## config.mk

```make
export PLATFORM = ihp-sg13g2
export DESIGN_NAME = maxpool_seq
export DESIGN_NICKNAME = d
export VERILOG_FILES = /design/src/rtl/maxpool_seq.sv
export SDC_FILE = /design/constraint.sdc
export NUM_CORES = 1
export LEC_CHECK = 0
export ABC_AREA = 1
export ABC_CLOCK_PERIOD_IN_PS = 1550
export BUFFER_PORTS_ARGS = -buffer_cell sg13g2_buf_2
export CAP_MARGIN = 25
export CORE_MARGIN = 18
export CORE_UTILIZATION = 42
export DETAILED_ROUTE_END_ITERATION = 10
export HOLD_SLACK_MARGIN = 0.03
export PLACE_DENSITY = 0.76
export REMOVE_ABC_BUFFERS = 1
export SLEW_MARGIN = 40
export SYNTH_ARGS = -nofsm -noshare
export SYNTH_HDL_FRONTEND = slang
export SYNTH_SLANG_ARGS = --single-unit
```

## constraint.sdc

```tcl
create_clock -name clk -period 1.55 [get_ports clk]
set_input_delay 0.31 -clock clk [delete_from_list [all_inputs] [get_ports clk]]
set_output_delay 0.31 -clock clk [all_outputs]
set_load 0.03 [all_outputs]
```

## src/rtl/maxpool_seq.sv

```systemverilog
// Window sequencer that sits upstream of maxpool. It accepts a valid/ready stream of
// signed values and drives maxpool's controls so that each window reduces to its maximum.
// It then captures maxpool's result into a one-entry output register. That register is
// presented downstream on a valid/ready handshake.
module maxpool_seq #(
  parameter int unsigned N  = 32,
  parameter int unsigned CW = 8
) (
  input  logic          clk,
  input  logic          rst,
  input  logic [CW-1:0] cfg_win,
  input  logic          cfg_load,
  input  logic          flush,
  input  logic          in_valid,
  output logic          in_ready,
  input  logic [N-1:0]  in_data,
  output logic          max_en,
  output logic          max_clr,
  output logic          max_pool,
  output logic [N-1:0]  max_I,
  input  logic [N-1:0]  max_O,
  output logic          out_valid,
  input  logic          out_ready,
  output logic [N-1:0]  out_data,
  output logic [CW-1:0] win_cnt
);

  // FILL accepts window values. CAP is the single cycle (or more, when stalled) in which
  // maxpool's O already holds the finished window maximum.
  typedef enum logic [0:0] {StFill, StCap} state_e;

  state_e        state_q, state_d;
  logic [CW-1:0] cnt_q, cnt_d;
  logic [CW-1:0] win_q, win_d;
  logic          out_valid_q, out_valid_d;
  logic [N-1:0]  out_data_q, out_data_d;

  logic          acc;
  logic          load_take;
  logic [CW-1:0] cfg_win_eff;
  logic [CW-1:0] win_cur;
  logic          last_val;
  logic          capture;

  // Handshake and maxpool control outputs.
  always_comb begin
    in_ready  = (state_q == StFill);
    acc       = in_valid & in_ready;
    max_en    = acc;
    max_clr   = rst;
    max_pool  = (cnt_q != '0);
    max_I     = in_data;
    out_valid = out_valid_q;
    out_data  = out_data_q;
    win_cnt   = cnt_q;
  end

  // Window-length bookkeeping. A load taken alongside an accept governs the window that
  // this accept starts, so the end-of-window test uses the incoming length.
  always_comb begin
    cfg_win_eff = (cfg_win == '0) ? CW'(1) : cfg_win;
    load_take   = cfg_load && (state_q == StFill) && (cnt_q == '0);
    win_cur     = load_take ? cfg_win_eff : win_q;
    last_val    = (cnt_q == win_cur - CW'(1));
    capture     = (state_q == StCap) && (!out_valid_q || out_ready);
  end

  // Next-state logic for the window FSM, the counter and the output register.
  always_comb begin
    state_d     = state_q;
    cnt_d       = cnt_q;
    win_d       = win_cur;
    out_valid_d = out_valid_q;
    out_data_d  = out_data_q;

    // Downstream drains the register; a same-cycle capture below overrides this.
    if (out_valid_q && out_ready) begin
      out_valid_d = 1'b0;
    end

    unique case (state_q)
      StFill: begin
        if (acc) begin
          if (last_val || flush) begin
            cnt_d   = '0;
            state_d = StCap;
          end else begin
            cnt_d = cnt_q + CW'(1);
          end
        end else if (flush && (cnt_q != '0)) begin
          // An empty window is never emitted, so a flush at cnt==0 does nothing.
          cnt_d   = '0;
          state_d = StCap;
        end
      end
      StCap: begin
        if (capture) begin
          out_data_d  = max_O;
          out_valid_d = 1'b1;
          state_d     = StFill;
        end
      end
      default: begin
        state_d = StFill;
      end
    endcase
  end

  // State registers; reset abandons any partial window.
  always_ff @(posedge clk) begin
    if (rst) begin
      state_q     <= StFill;
      cnt_q       <= '0;
      win_q       <= CW'(1);
      out_valid_q <= 1'b0;
      out_data_q  <= '0;
    end else begin
      state_q     <= state_d;
      cnt_q       <= cnt_d;
      win_q       <= win_d;
      out_valid_q <= out_valid_d;
      out_data_q  <= out_data_d;
    end
  end

  // The counter never runs past the end of the configured window.
  cnt_in_window: assert property (@(posedge clk) disable iff (rst) cnt_q <= win_q - CW'(1));

endmodule

```

==> results of run 1 <==
through the flow:
step | hold WS (ns) | std cells | util | setup TNS, ns
6_report | 0.217 | 530 | 0.569 | -1.34
5_1_grt | 0.197 | 530 | 0.569 | -3.51
4_1_cts | 0.206 | 528 | 0.564 | -0.857
3_5_place_dp | 0.277 | 504 | 0.542 | -1.87
3_3_place_gp | 0.274 | 504 | 0.542 | -1.30
2_1_floorplan | 0.299 | 349 | - | -5.69
synthesized netlist by cell type:
cell and count:
nor2b_2 1, nand4_1 1, nand2_1 38, nor2_1 23, nor3_2 2, dfrbpq_1 50
nand2b_1 4, buf_4 1, inv_2 1, and2_1 1, nor2_2 5, nand2_2 5
buf_2 1, buf_1 45, nand3_1 14, xnor2_1 7, inv_1 61, a21oi_1 46
tiehi 1, o21ai_1 40
worst max-delay path, cell delays in order, from the launching register on:
cell	delay, ns
dfrbpq_2	0.19
nor2_2	0.07
nand2_2	0.07
nor2_2	0.09
nand2_2	0.12
buf_8	0.11
o21ai_1	0.15
buf_1	0.11
nand3_1	0.14
nand2_1	0.09
nand2_2	0.07
nand2_2	0.04
nand2_2	0.05
nor2b_2	0.05
nand2_2	0.05
nand2_2	0.08
nand2_2	0.05
a21oi_1	0.06
per-layer routing:
metal   routed length, um  global-route usage  vias up
Metal2               5030               0.159     1104
Metal1                  -                   -     1405
Metal3               5180               0.127       62
Metal4                288                   0       20
Metal5                422              0.0113        -
how the worst min path moves through the flow:
stage | startpoint | to | slack (ns) | cells past startpoint
2_1_floorplan | state_q$_SDFF_PP0_ | state_q$_SDFF_PP0_ | 0.30 | 2
3_3_place_gp | out_data[31]$_SDFFE_PP0P_ | out_data[31]$_SDFFE_PP0P_ | 0.27 | 2
3_5_place_dp | out_data[29]$_SDFFE_PP0P_ | out_data[29]$_SDFFE_PP0P_ | 0.28 | 2
4_1_cts | rst | win_q[4]$_SDFF_PP0_ | 0.21 | 2
5_1_grt | rst | win_q[4]$_SDFF_PP0_ | 0.20 | 2
6_report | rst | win_q[4]$_SDFF_PP0_ | 0.22 | 2
registers in the layout, summed over array words and instances, names as in the netlist:
signal     cells
out_data      32
win_cnt        8
win_q          8
out_valid      1
state_q        1
cells by family (layout without fill, tap and decap cells):
family	Yosys count	in the layout
AOI/OAI and AO/OA	86	86
xor gates and xnor gates	7	7
buffers and inverters	109	243
DFF	50	50
other	1	50
and+or+nand+nor	94	94
repair_timing:
item | 4_1_cts | 5_1_grt
setup endpoints to repair | 9 | 9
resized for setup | 6 | 7
setup buffers | 9 | 2
pin swaps | 9 | 8
power by group:
group | internal (mW) | total [mW] | switching (mW)
Sequential | 1.85 | 1.87 | 0.0229
Combinational | 0.197 | 0.484 | 0.288
Clock | 0.226 | 0.510 | 0.284
Total | 2.27 | 2.86 | 0.595
layout make-up:
class | count | area (um^2)
fill | 673 | 4870
timing repair buffer | 166 | 1400
sequential | 50 | 2450
clock inverter | 6 | 32.7
clock buffer | 9 | 131
inverter | 62 | 339
tie | 50 | 363
multi-input combinational | 187 | 1690
==> impl_results.md, run 1 <==
- Status: finished, violations left
- Violated checks: negative setup slack
- Simple-Gate Fraction of Synth Area: 0.162
- Global route total overflow: 0
- Vias per inst: 4.89
- Rows: 28
- Final hold violations: 0
- CTS tree: done
- Final nets: between 600 and 700
- DR pass1 iterations: 4
- Synth area leader: dfrbpq_1
- Max-fanout violation count: 0
- Vias in the first global route: around 2.7k
- TritonCTS Buffers: 9
- Pre-CTS setup slack: -0.239 ns
- Max cap viols: 0
- Measured slew at the worst slew-check pin: 0.188 ns
- Relative slew slack: 0.925
- Depth of the CTS H-tree: 3
- Largest net degree at the start of global routing: 9
- Synth warn: 1
- Initial antenna violation count: 0
- FF-to-FF setup slack: -0.18 ns
- Yosys top cell area share: 0.509
- DIE AREA: 0.0204 mm^2
- Overall Power: 2.86 mW
- WL final: approximately 11 mm
- Total Routing Usage GR: 0.0740
- Setup crit end kind: flop
- Hold buffers post-CTS: 0
- Clk_skew: 0.00323 ns
- Cell variety after synth: 20
- Syn Area/Cell: 13.9 um^2
- Fin area: 0.00641 mm^2
- Sequential area share after synthesis: 0.509
- Most frequent cells in the layout: buf_2, buf_1, inv_1
- Reg2Reg Depth: 17
- Post-DP HPWL: between 9 and 10 mm
- Clock root cell: buf_4
- Antenna diodes: 0
- End of the critical path: state_q$_SDFF_PP0_
- Wire length per cell: 20.6 um
- DRC: 0
- Antenna Nets Post-Route: 0
- Mux share of post-synthesis cell area: 0
- Critical R2R Launch: win_cnt[7]$_SDFFE_PP0P_
- Chip Height: 143 um
- Post-synthesis compound-gate area fraction: 0.162
- Final Cycle Share: 1.11
- Placer Congestion: 0.569
- CP startpoint kind: flop
- R2r endpoint: state_q$_SDFF_PP0_
- RSZ-0062 raised after global routing: true
- Initial drt markers: 128
- Slew Limit Fails: 0
- Fin crit period: 1.73 ns
- Leakage: 329 nW
- Synthesized cell area: 0.00481 mm^2
- Count of state elements after synthesis: 50
- Area contributors post-synth: dfrbpq_1, a21oi_1, o21ai_1, inv_1, buf_1
- First-pass GRT wire length: 16.4 mm
- Fmax: 579 MHz
- Share of cells above drive strength 1: 0.247
- I/O pin cnt: 155
- CP Launch Point: win_cnt[7]$_SDFFE_PP0P_
- Buffers on Ports: 90
- Final WS setup: -0.177 ns
- Power per standard cell area: 447 mW/mm^2
- Die extent in x: between 100 and 150 um
- Area after DPL: slightly above 0.006 mm^2
- Required time of the critical path: 1.66 ns
- Area delta synth->final: 33.4%
- Commonest non-fill, non-tap cell in the layout: buf_2
- Final Setup Violations: 9
- Initial Util: 0.426
- Worst vdd ir: 0.00409 V
- Main combinational cell family by area after synthesis: compound AO/OA/AOI/OAI gates
- CORE AREA: 0.0113 mm^2
- CTS max path bufs: 2
- Syn Inst Count: 347
- CP arrival: 1.84 ns
- Critical path type: flop to flop
- Clock sink count: 50
- Maximum net fanout on the critical path: 8
- Tap cells: 0
- Worst hold path type: primary input to flop
- Via count: between 2k and 3k
- Clk pin slew, worst setup/hold paths: 0.05 ns
- Clock insertion delay at the later pin of the skew report: 0.24 ns
- Xor/xnor share of the synthesized area: 0.0211
No activity file was read; power rests on OpenSTA's default activity.
==> run 2, diff against run 1 <==
--- a/config.mk
+++ b/config.mk
@@ -9,6 +9,7 @@
 export ABC_CLOCK_PERIOD_IN_PS = 1550
 export BUFFER_PORTS_ARGS = -buffer_cell sg13g2_buf_2
 export CAP_MARGIN = 25
+export CORE_ASPECT_RATIO = 0.7
 export CORE_MARGIN = 18
 export CORE_UTILIZATION = 42
 export DETAILED_ROUTE_END_ITERATION = 10
==> run 2 against run 1 <==
The flow still finishes with violations (negative setup slack); die area rose by 0.60%; first-iteration DRC count rose by 29%; sequential power barely moved; hold slack improved by 0.030 ns; sequential share of layout area fell by 0.64 points; cell count rose by 1.5%; highest routed layer unchanged; combinational power rose by 5.0%; power rose by 0.97%; critical path depth did not move; largest power group unchanged; register-to-register slack got worse by 0.09 ns.
==> impl_results.md, run 2 (synthesized netlist as in run 1, its figures left out) <==
- Die extent in x: roughly 160 um
- Via count: about 2.7k
- Violated checks: negative setup slack
- Total Routing Usage GR: 0.0784
- Hold_ws: 0.247 ns
- Placer Congestion: between 0.5 and 0.6
- Sw power: 0.613 mW
- Setup crit end kind: flop
- Fmax: between 500 and 600 MHz
- Worst path max stage delay: around 0.19 ns
- CTS max path bufs: 2
- Finished Layout Cells: around 540
- Buf+Inv Stages, Crit Path: 3
- Initial antenna violation count: 0
- Depth of the CTS H-tree: 3
- I/O pin cnt: about 160
- Maximum net fanout on the critical path: 6
- Chip Height: 126 um
- DR pass1 iterations: 4
- Final hold violations: 0
- Fin area: 0.00652 mm^2
- Clock insertion delay at the later pin of the skew report: 0.23 ns
- Status: finished, violations left
- Vias in the first global route: 2,817
- Crit path cell chain: nor2_2 -> nand2_2 -> nor2_2 -> buf_1 -> nand3_1 -> nand2_1 -> nand2_2 -> nor3_2 -> buf_1 -> xnor2_1 -> xnor2_1 -> nand2_1 -> nor2_2 -> nand2_2 -> nand2_2 -> buf_2 -> a21oi_2
- Measured slew at the worst slew-check pin: around 0.25 ns
- Share of cells above drive strength 1: 0.262
- Metal2 GRT Util: 0.191
- Wire length per cell: 22.1 um
- Area delta synth->final: 35.6%
- CP most frequent cell: nand2_2
- Buffers on Ports: 90
- Area after DPL: 0.00615 mm^2
- Family with the most delay on the worst path: simple AND/OR/NAND/NOR gates
- CTS tree: done
- Clock sink count: 50
- Initial drt markers: 165
- Clock root cell: buf_4
- Hold buffers post-CTS: 0
- Hold Crit Depth: 2
- Pre-CTS setup slack: -0.323 ns
- CORE AREA: 0.0111 mm^2
- Slew Limit Fails: 0
- Gr busiest metal: Metal2
- Comb pwr share: 0.176
- Final nets: 612
- Placed instance count: between 500 and 600
- Internal cell power: 2.28 mW
- GR Layer Usage Metal4: 0.000668
- Worst hold path type: primary input to flop
- DRC: 0
- Rows: 23
- Reg2Reg Depth: 17
- First-pass GRT wire length: between 15 and 20 mm
- GR Util Metal3: 0.120
- Relative slew slack: 0.900
- Switching share of power: 0.212
- Critical path type: flop to flop
- Antenna diodes: 0
- Tap cells: 0
- Setup TNS: -2.20 ns
- Max cap viols: 0
- Largest net degree at the start of global routing: 9
- CP arrival: 1.93 ns
- Post-DP HPWL: 9.76 mm
- Clk pin slew, worst setup/hold paths: approximately 0.050 ns
- Overall Power: 2.89 mW
- Global route total overflow: 0
- Slowest stage cell, crit path: dfrbpq_1
- Max-fanout violation count: 0
- Power per standard cell area: 443 mW/mm^2
- Util after Layout: 0.590
- DIE AREA: between 0.02 and 0.025 mm^2
- WL final: between 10 and 15 mm
- Fin crit period: 1.82 ns
- Worst vdd ir: approximately 0.0060 V
- Seq pwr share: 0.647
- Clk pwr share: 0.178
- RSZ-0062 raised after global routing: true
- TritonCTS Buffers: 9
- Vias per inst: approximately 5
- Largest register FFs: 32
- Initial Util: 0.435
- Final WS setup: -0.267 ns
- Antenna Nets Post-Route: 0
- CP startpoint kind: flop
- Clk_skew: 0.00777 ns
- Final Cycle Share: 1.17
- Most frequent cells in the layout: buf_2, buf_1, inv_1
- Commonest non-fill, non-tap cell in the layout: buf_2
- Final Setup Violations: 9
- Leakage: 316 nW
- Required time of the critical path: 1.66 ns
- CP Depth: 17
## run 2: worst paths after layout
check                             from                        end  slack [ns]
max            win_cnt[7]$_SDFFE_PP0P_    win_cnt[7]$_SDFFE_PP0P_       -0.27
min                                rst         state_q$_SDFF_PP0_        0.25
max reg2reg    win_cnt[7]$_SDFFE_PP0P_    win_cnt[7]$_SDFFE_PP0P_       -0.27
min reg2reg  out_data[23]$_SDFFE_PP0P_  out_data[23]$_SDFFE_PP0P_        0.29
## run 2: repair_timing
item,in CTS,in global routing
gates resized for setup,13,10
pin swaps,8,11
endpoints found under the setup margin,9,9
setup buffers,11,4
## run 2: power by group through the flow
stage | registers [mW] | clock network (mW) | logic (mW)
after CTS | 1.87 | 0.531 | 0.492
after global routing | 1.87 | 0.587 | 0.565
after detailed placement | 1.90 | 0 | 0.466
after global placement | 1.89 | 0 | 0.455
after floorplan | 1.95 | 0 | 0.203
final | 1.87 | 0.513 | 0.508
## run 2: per-layer routing
metal	routed length, um	up-vias
Metal3	4780	86
Metal4	397	20
Metal2	6380	1220
Metal5	314	-
Metal1	-	1417
## run 2: worst register-to-register path, delay by kind of cell, from the launching register on
| kind | cells | stage delay, ns |
|---|---|---|
| AND/OR/NAND/NOR | 11 | 0.92 |
| AO/OA/AOI/OAI | 1 | 0.05 |
| buffers and inverters | 3 | 0.32 |
| XOR/XNOR | 2 | 0.21 |
| flip-flops | 1 | 0.19 |
## run 2: layout make-up
cell class	count	area [um^2]
Sequential cell	50	2450
Timing Repair Buffer	174	1480
Clock buffer	9	131
Multi-Input combinational cell	187	1730
Clock inverter	6	32.7
Inverter	62	339
Fill cell	616	4540
Tie cell	50	363
==> run 3, diff against run 2 <==
--- a/config.mk
+++ b/config.mk
@@ -5,16 +5,16 @@
 export SDC_FILE = /design/constraint.sdc
 export NUM_CORES = 1
 export LEC_CHECK = 0
-export ABC_AREA = 1
+export ABC_AREA = 0
 export ABC_CLOCK_PERIOD_IN_PS = 1550
 export BUFFER_PORTS_ARGS = -buffer_cell sg13g2_buf_2
 export CAP_MARGIN = 25
 export CORE_ASPECT_RATIO = 0.7
 export CORE_MARGIN = 18
-export CORE_UTILIZATION = 42
+export CORE_UTILIZATION = 43
 export DETAILED_ROUTE_END_ITERATION = 10
 export HOLD_SLACK_MARGIN = 0.03
-export PLACE_DENSITY = 0.76
+export PLACE_DENSITY = 0.77
 export REMOVE_ABC_BUFFERS = 1
 export SLEW_MARGIN = 40
 export SYNTH_ARGS = -nofsm -noshare
==> run 3 against run 2 <==
Cell area decreased by 2.4%; highest routed layer unchanged; global-route usage increased by 0.25 points; the flow still finishes with violations (negative setup slack); fmax increased by 7.3%; sequential power about the same; combinational power increased by 12%; synthesized cell count decreased by 5.5%; clock-buffer cell count unchanged; via count decreased by 4.1%; non-clock buffer count decreased by 26.
==> impl_results.md, run 3 <==
- Largest register FFs: 32
- TritonCTS Buffers: 9
- Setup crit end kind: flop
- I/O pin cnt: approximately 160
- Buf+Inv Stages, Crit Path: 2
- Clock insertion delay at the later pin of the skew report: between 0.2 and 0.25 ns
- Measured slew at the worst slew-check pin: ~0.22 ns
- Clock root cell: buf_4
- Min-delay src: max_O[31]
- Count of state elements after synthesis: 50
- Post-synth top cells: nand2_1, dfrbpq_1, buf_1, a21oi_1, nor2_1
- Metal3 Wirelength: approximately 5.0 mm
- Crit path cell chain: nor4_2 -> and4_2 -> buf_8 -> mux2_1 -> nor2_2 -> mux2_1 -> nand4_1 -> a221oi_1 -> buf_2 -> nor2_1
- Critical path type: flop to flop
- R2r endpoint: win_cnt[1]$_SDFFE_PP0P_
- DR pass1 iterations: 4
- Final Setup Violations: 9
- Cell variety after synth: 28
- Power per standard cell area: 467 mW/mm^2
- Util after Layout: 0.574
- Initial drt markers: 152
- Fmax: approximately 590 MHz
- Slew Limit Fails: 0
- Max cap viols: 0
- Metal2 Wirelength: 6.79 mm
- Reg2Reg Depth: 10
- Maximum net fanout on the critical path: 7
- CTS max path bufs: 2
- Multi-input gate area: 0.00206 mm^2
- Final hold violations: 0
- CTS tree: done
- Simple-Gate Fraction of Synth Area: 0.234
- Final nets: 565
- Post-DP HPWL: 10.3 mm
- Worst vdd ir: about 0.0063 V
- Synth warn: 1
- Total Routing Usage GR: 0.0809
- Final Cycle Share: 1.09
- Initial Util: 0.444
- Fin crit period: 1.69 ns
- Seq. cell area: 0.00245 mm^2
- Chip Height: 126 um
- FF-to-FF setup slack: -0.14 ns
- Critical R2R Launch: win_cnt[3]$_SDFFE_PP0P_
- Via count: between 2k and 3k
- Vias per inst: between 5 and 6
- Global route total overflow: 0
- Required time of the critical path: 1.66 ns
- Yosys top cell area share: 0.497
- Finished Layout Cells: 491
- Area contributors post-synth: dfrbpq_1, nand2_1, a21oi_1, buf_1, mux2_1
- Layout fillers: 631
- DRC: 0
- Hold buffers post-CTS: 0
- Overall Power: 2.97 mW
- Count leader, synth: nand2_1
- Rows: 23
- Area delta synth->final: 29.1%
- CP arrival: 1.81 ns
- Slowest stage cell, crit path: and4_2
- Family with the most delay on the worst path: simple AND/OR/NAND/NOR gates
- WHS Endpoint: out_data[31]$_SDFFE_PP0P_
- Status: finished, violations left
- Wire length per cell: 25.2 um
- Leakage: 324 nW
- Main combinational cell family by area after synthesis: simple AND/OR/NAND/NOR gates
- Top layer in use: Metal5
- Xor/xnor share of the synthesized area: 0.0383
- Buffers on Ports: 90
- RSZ-0062 raised after global routing: true
- Most frequent cells in the layout: buf_2, nand2_1, tiehi, buf_1, dfrbpq_1
- Synthesized cell area: 0.00493 mm^2
- Final WS setup: -0.142 ns
- Max-fanout violation count: 0
- First-pass GRT wire length: around 19 mm
- CORE AREA: 0.0111 mm^2
- Initial antenna violation count: 0
- Pre-CTS setup slack: -0.238 ns
- Routed wl Metal4: approximately 250 um
- Largest net degree at the start of global routing: 9
- Relative slew slack: 0.910
- Placed instance count: 472
- Clk pin slew, worst setup/hold paths: approximately 0.050 ns
- CP startpoint kind: flop
- CP Depth: 10
- WL final: 12.4 mm
- DIE AREA: roughly 0.021 mm^2
- Clk_skew: 0.00549 ns
- Placer Congestion: 0.496
- Post-synthesis compound-gate area fraction: 0.111
- Depth of the CTS H-tree: 3
- Antenna diodes: 0
- Syn Area/Cell: 15.0 um^2
- Share of cells above drive strength 1: 0.236
- Sequential area share after synthesis: 0.497
- Synth area leader: dfrbpq_1
- Hold Crit Depth: 3
- Top FF cell, synth: dfrbpq_1
- Die extent in x: ~160 um
- Commonest non-fill, non-tap cell in the layout: buf_2
- CP most frequent cell: mux2_1
- Syn Inst Count: 328
- Worst hold path type: primary input to flop
- Violated checks: negative setup slack
- Vias in the first global route: 2,850
- Antenna Nets Post-Route: 0
- Worst path max stage delay: 0.25 ns
- Mux share of post-synthesis cell area: 0.0298
- Tap cells: 0
- Clock sink count: 50
[run 3: cell types whose count changed after synthesis, moves of 7 or more]
cell,delta
nand3_1,-10
inv_1,-50
nor3_1,+8
mux2_1,+7
nor2_1,-9
o21ai_1,-32
nand2_1,+44
[run 3: per-stage QoR]
stage               TNS (ns)  instance area, um^2  hold WS (ns)
finish                 -1.14                 6370         0.246
global route           -2.05                 6370         0.220
CTS                    -1.02                 6340         0.231
detailed placement     -1.84                 6120         0.289
global placement      -0.845                 6120         0.286
floorplan              -2.87                 4910         0.274
[run 3: area by class of cell]
cell class              count  share of cell area
multi-input cells         217               0.323
clock inverters             6             0.00513
clock buffers               9              0.0205
flip-flops and latches     50               0.385
repair buffers            148               0.200
tie cells                  50              0.0570
inverters                  11             0.00940
[run 3: worst max-delay path by stage]
stage,endpoint,from,slack [ns]
after floorplan,win_cnt[1]$_SDFFE_PP0P_,win_cnt[3]$_SDFFE_PP0P_,-0.38
after global placement,win_cnt[4]$_SDFFE_PP0P_,cfg_load,-0.11
after detailed placement,win_cnt[1]$_SDFFE_PP0P_,win_cnt[3]$_SDFFE_PP0P_,-0.24
after CTS,win_cnt[1]$_SDFFE_PP0P_,win_cnt[3]$_SDFFE_PP0P_,-0.13
after global routing,win_cnt[6]$_SDFFE_PP0P_,win_cnt[7]$_SDFFE_PP0P_,-0.24
final,win_cnt[1]$_SDFFE_PP0P_,win_cnt[3]$_SDFFE_PP0P_,-0.14
[run 3: kinds of logic (layout without fill, tap and decap cells)]
group                  after synthesis  count (layout)
AO/OA/AOI/OAI                       57              57
XOR/XNOR                            13              13
buffers and inverters               60             174
flip-flops                          50              50
multiplexers                         8               8
other                                1              50
AND/OR/NAND/NOR                    139             139
[run 3: power by group]
| part | switching, mW | internal, mW | total (mW) |
|---|---|---|---|
| Clock | 0.288 | 0.226 | 0.515 |
| Combinational | 0.328 | 0.240 | 0.568 |
| Sequential | 0.0338 | 1.86 | 1.89 |
[run 3: worst min-delay path, cell delays in order]
cell and delay, ns:
buf_2 0.06, nand2_1 0.03, a21oi_1 0.05
[run 3: per-layer routing]
metal   global-route usage  up-vias
Metal2               0.201     1188
Metal1                   -     1367
Metal3               0.122       58
Metal5             0.00787        -
Metal4                   0       18
[run 3: timing repair]
action                                  CTS  global route
endpoints found under the hold margin     0             0
setup buffers                             3             1
pin swaps                                 5             5
gates resized for setup                   5             8
endpoints found under the setup margin    9             9
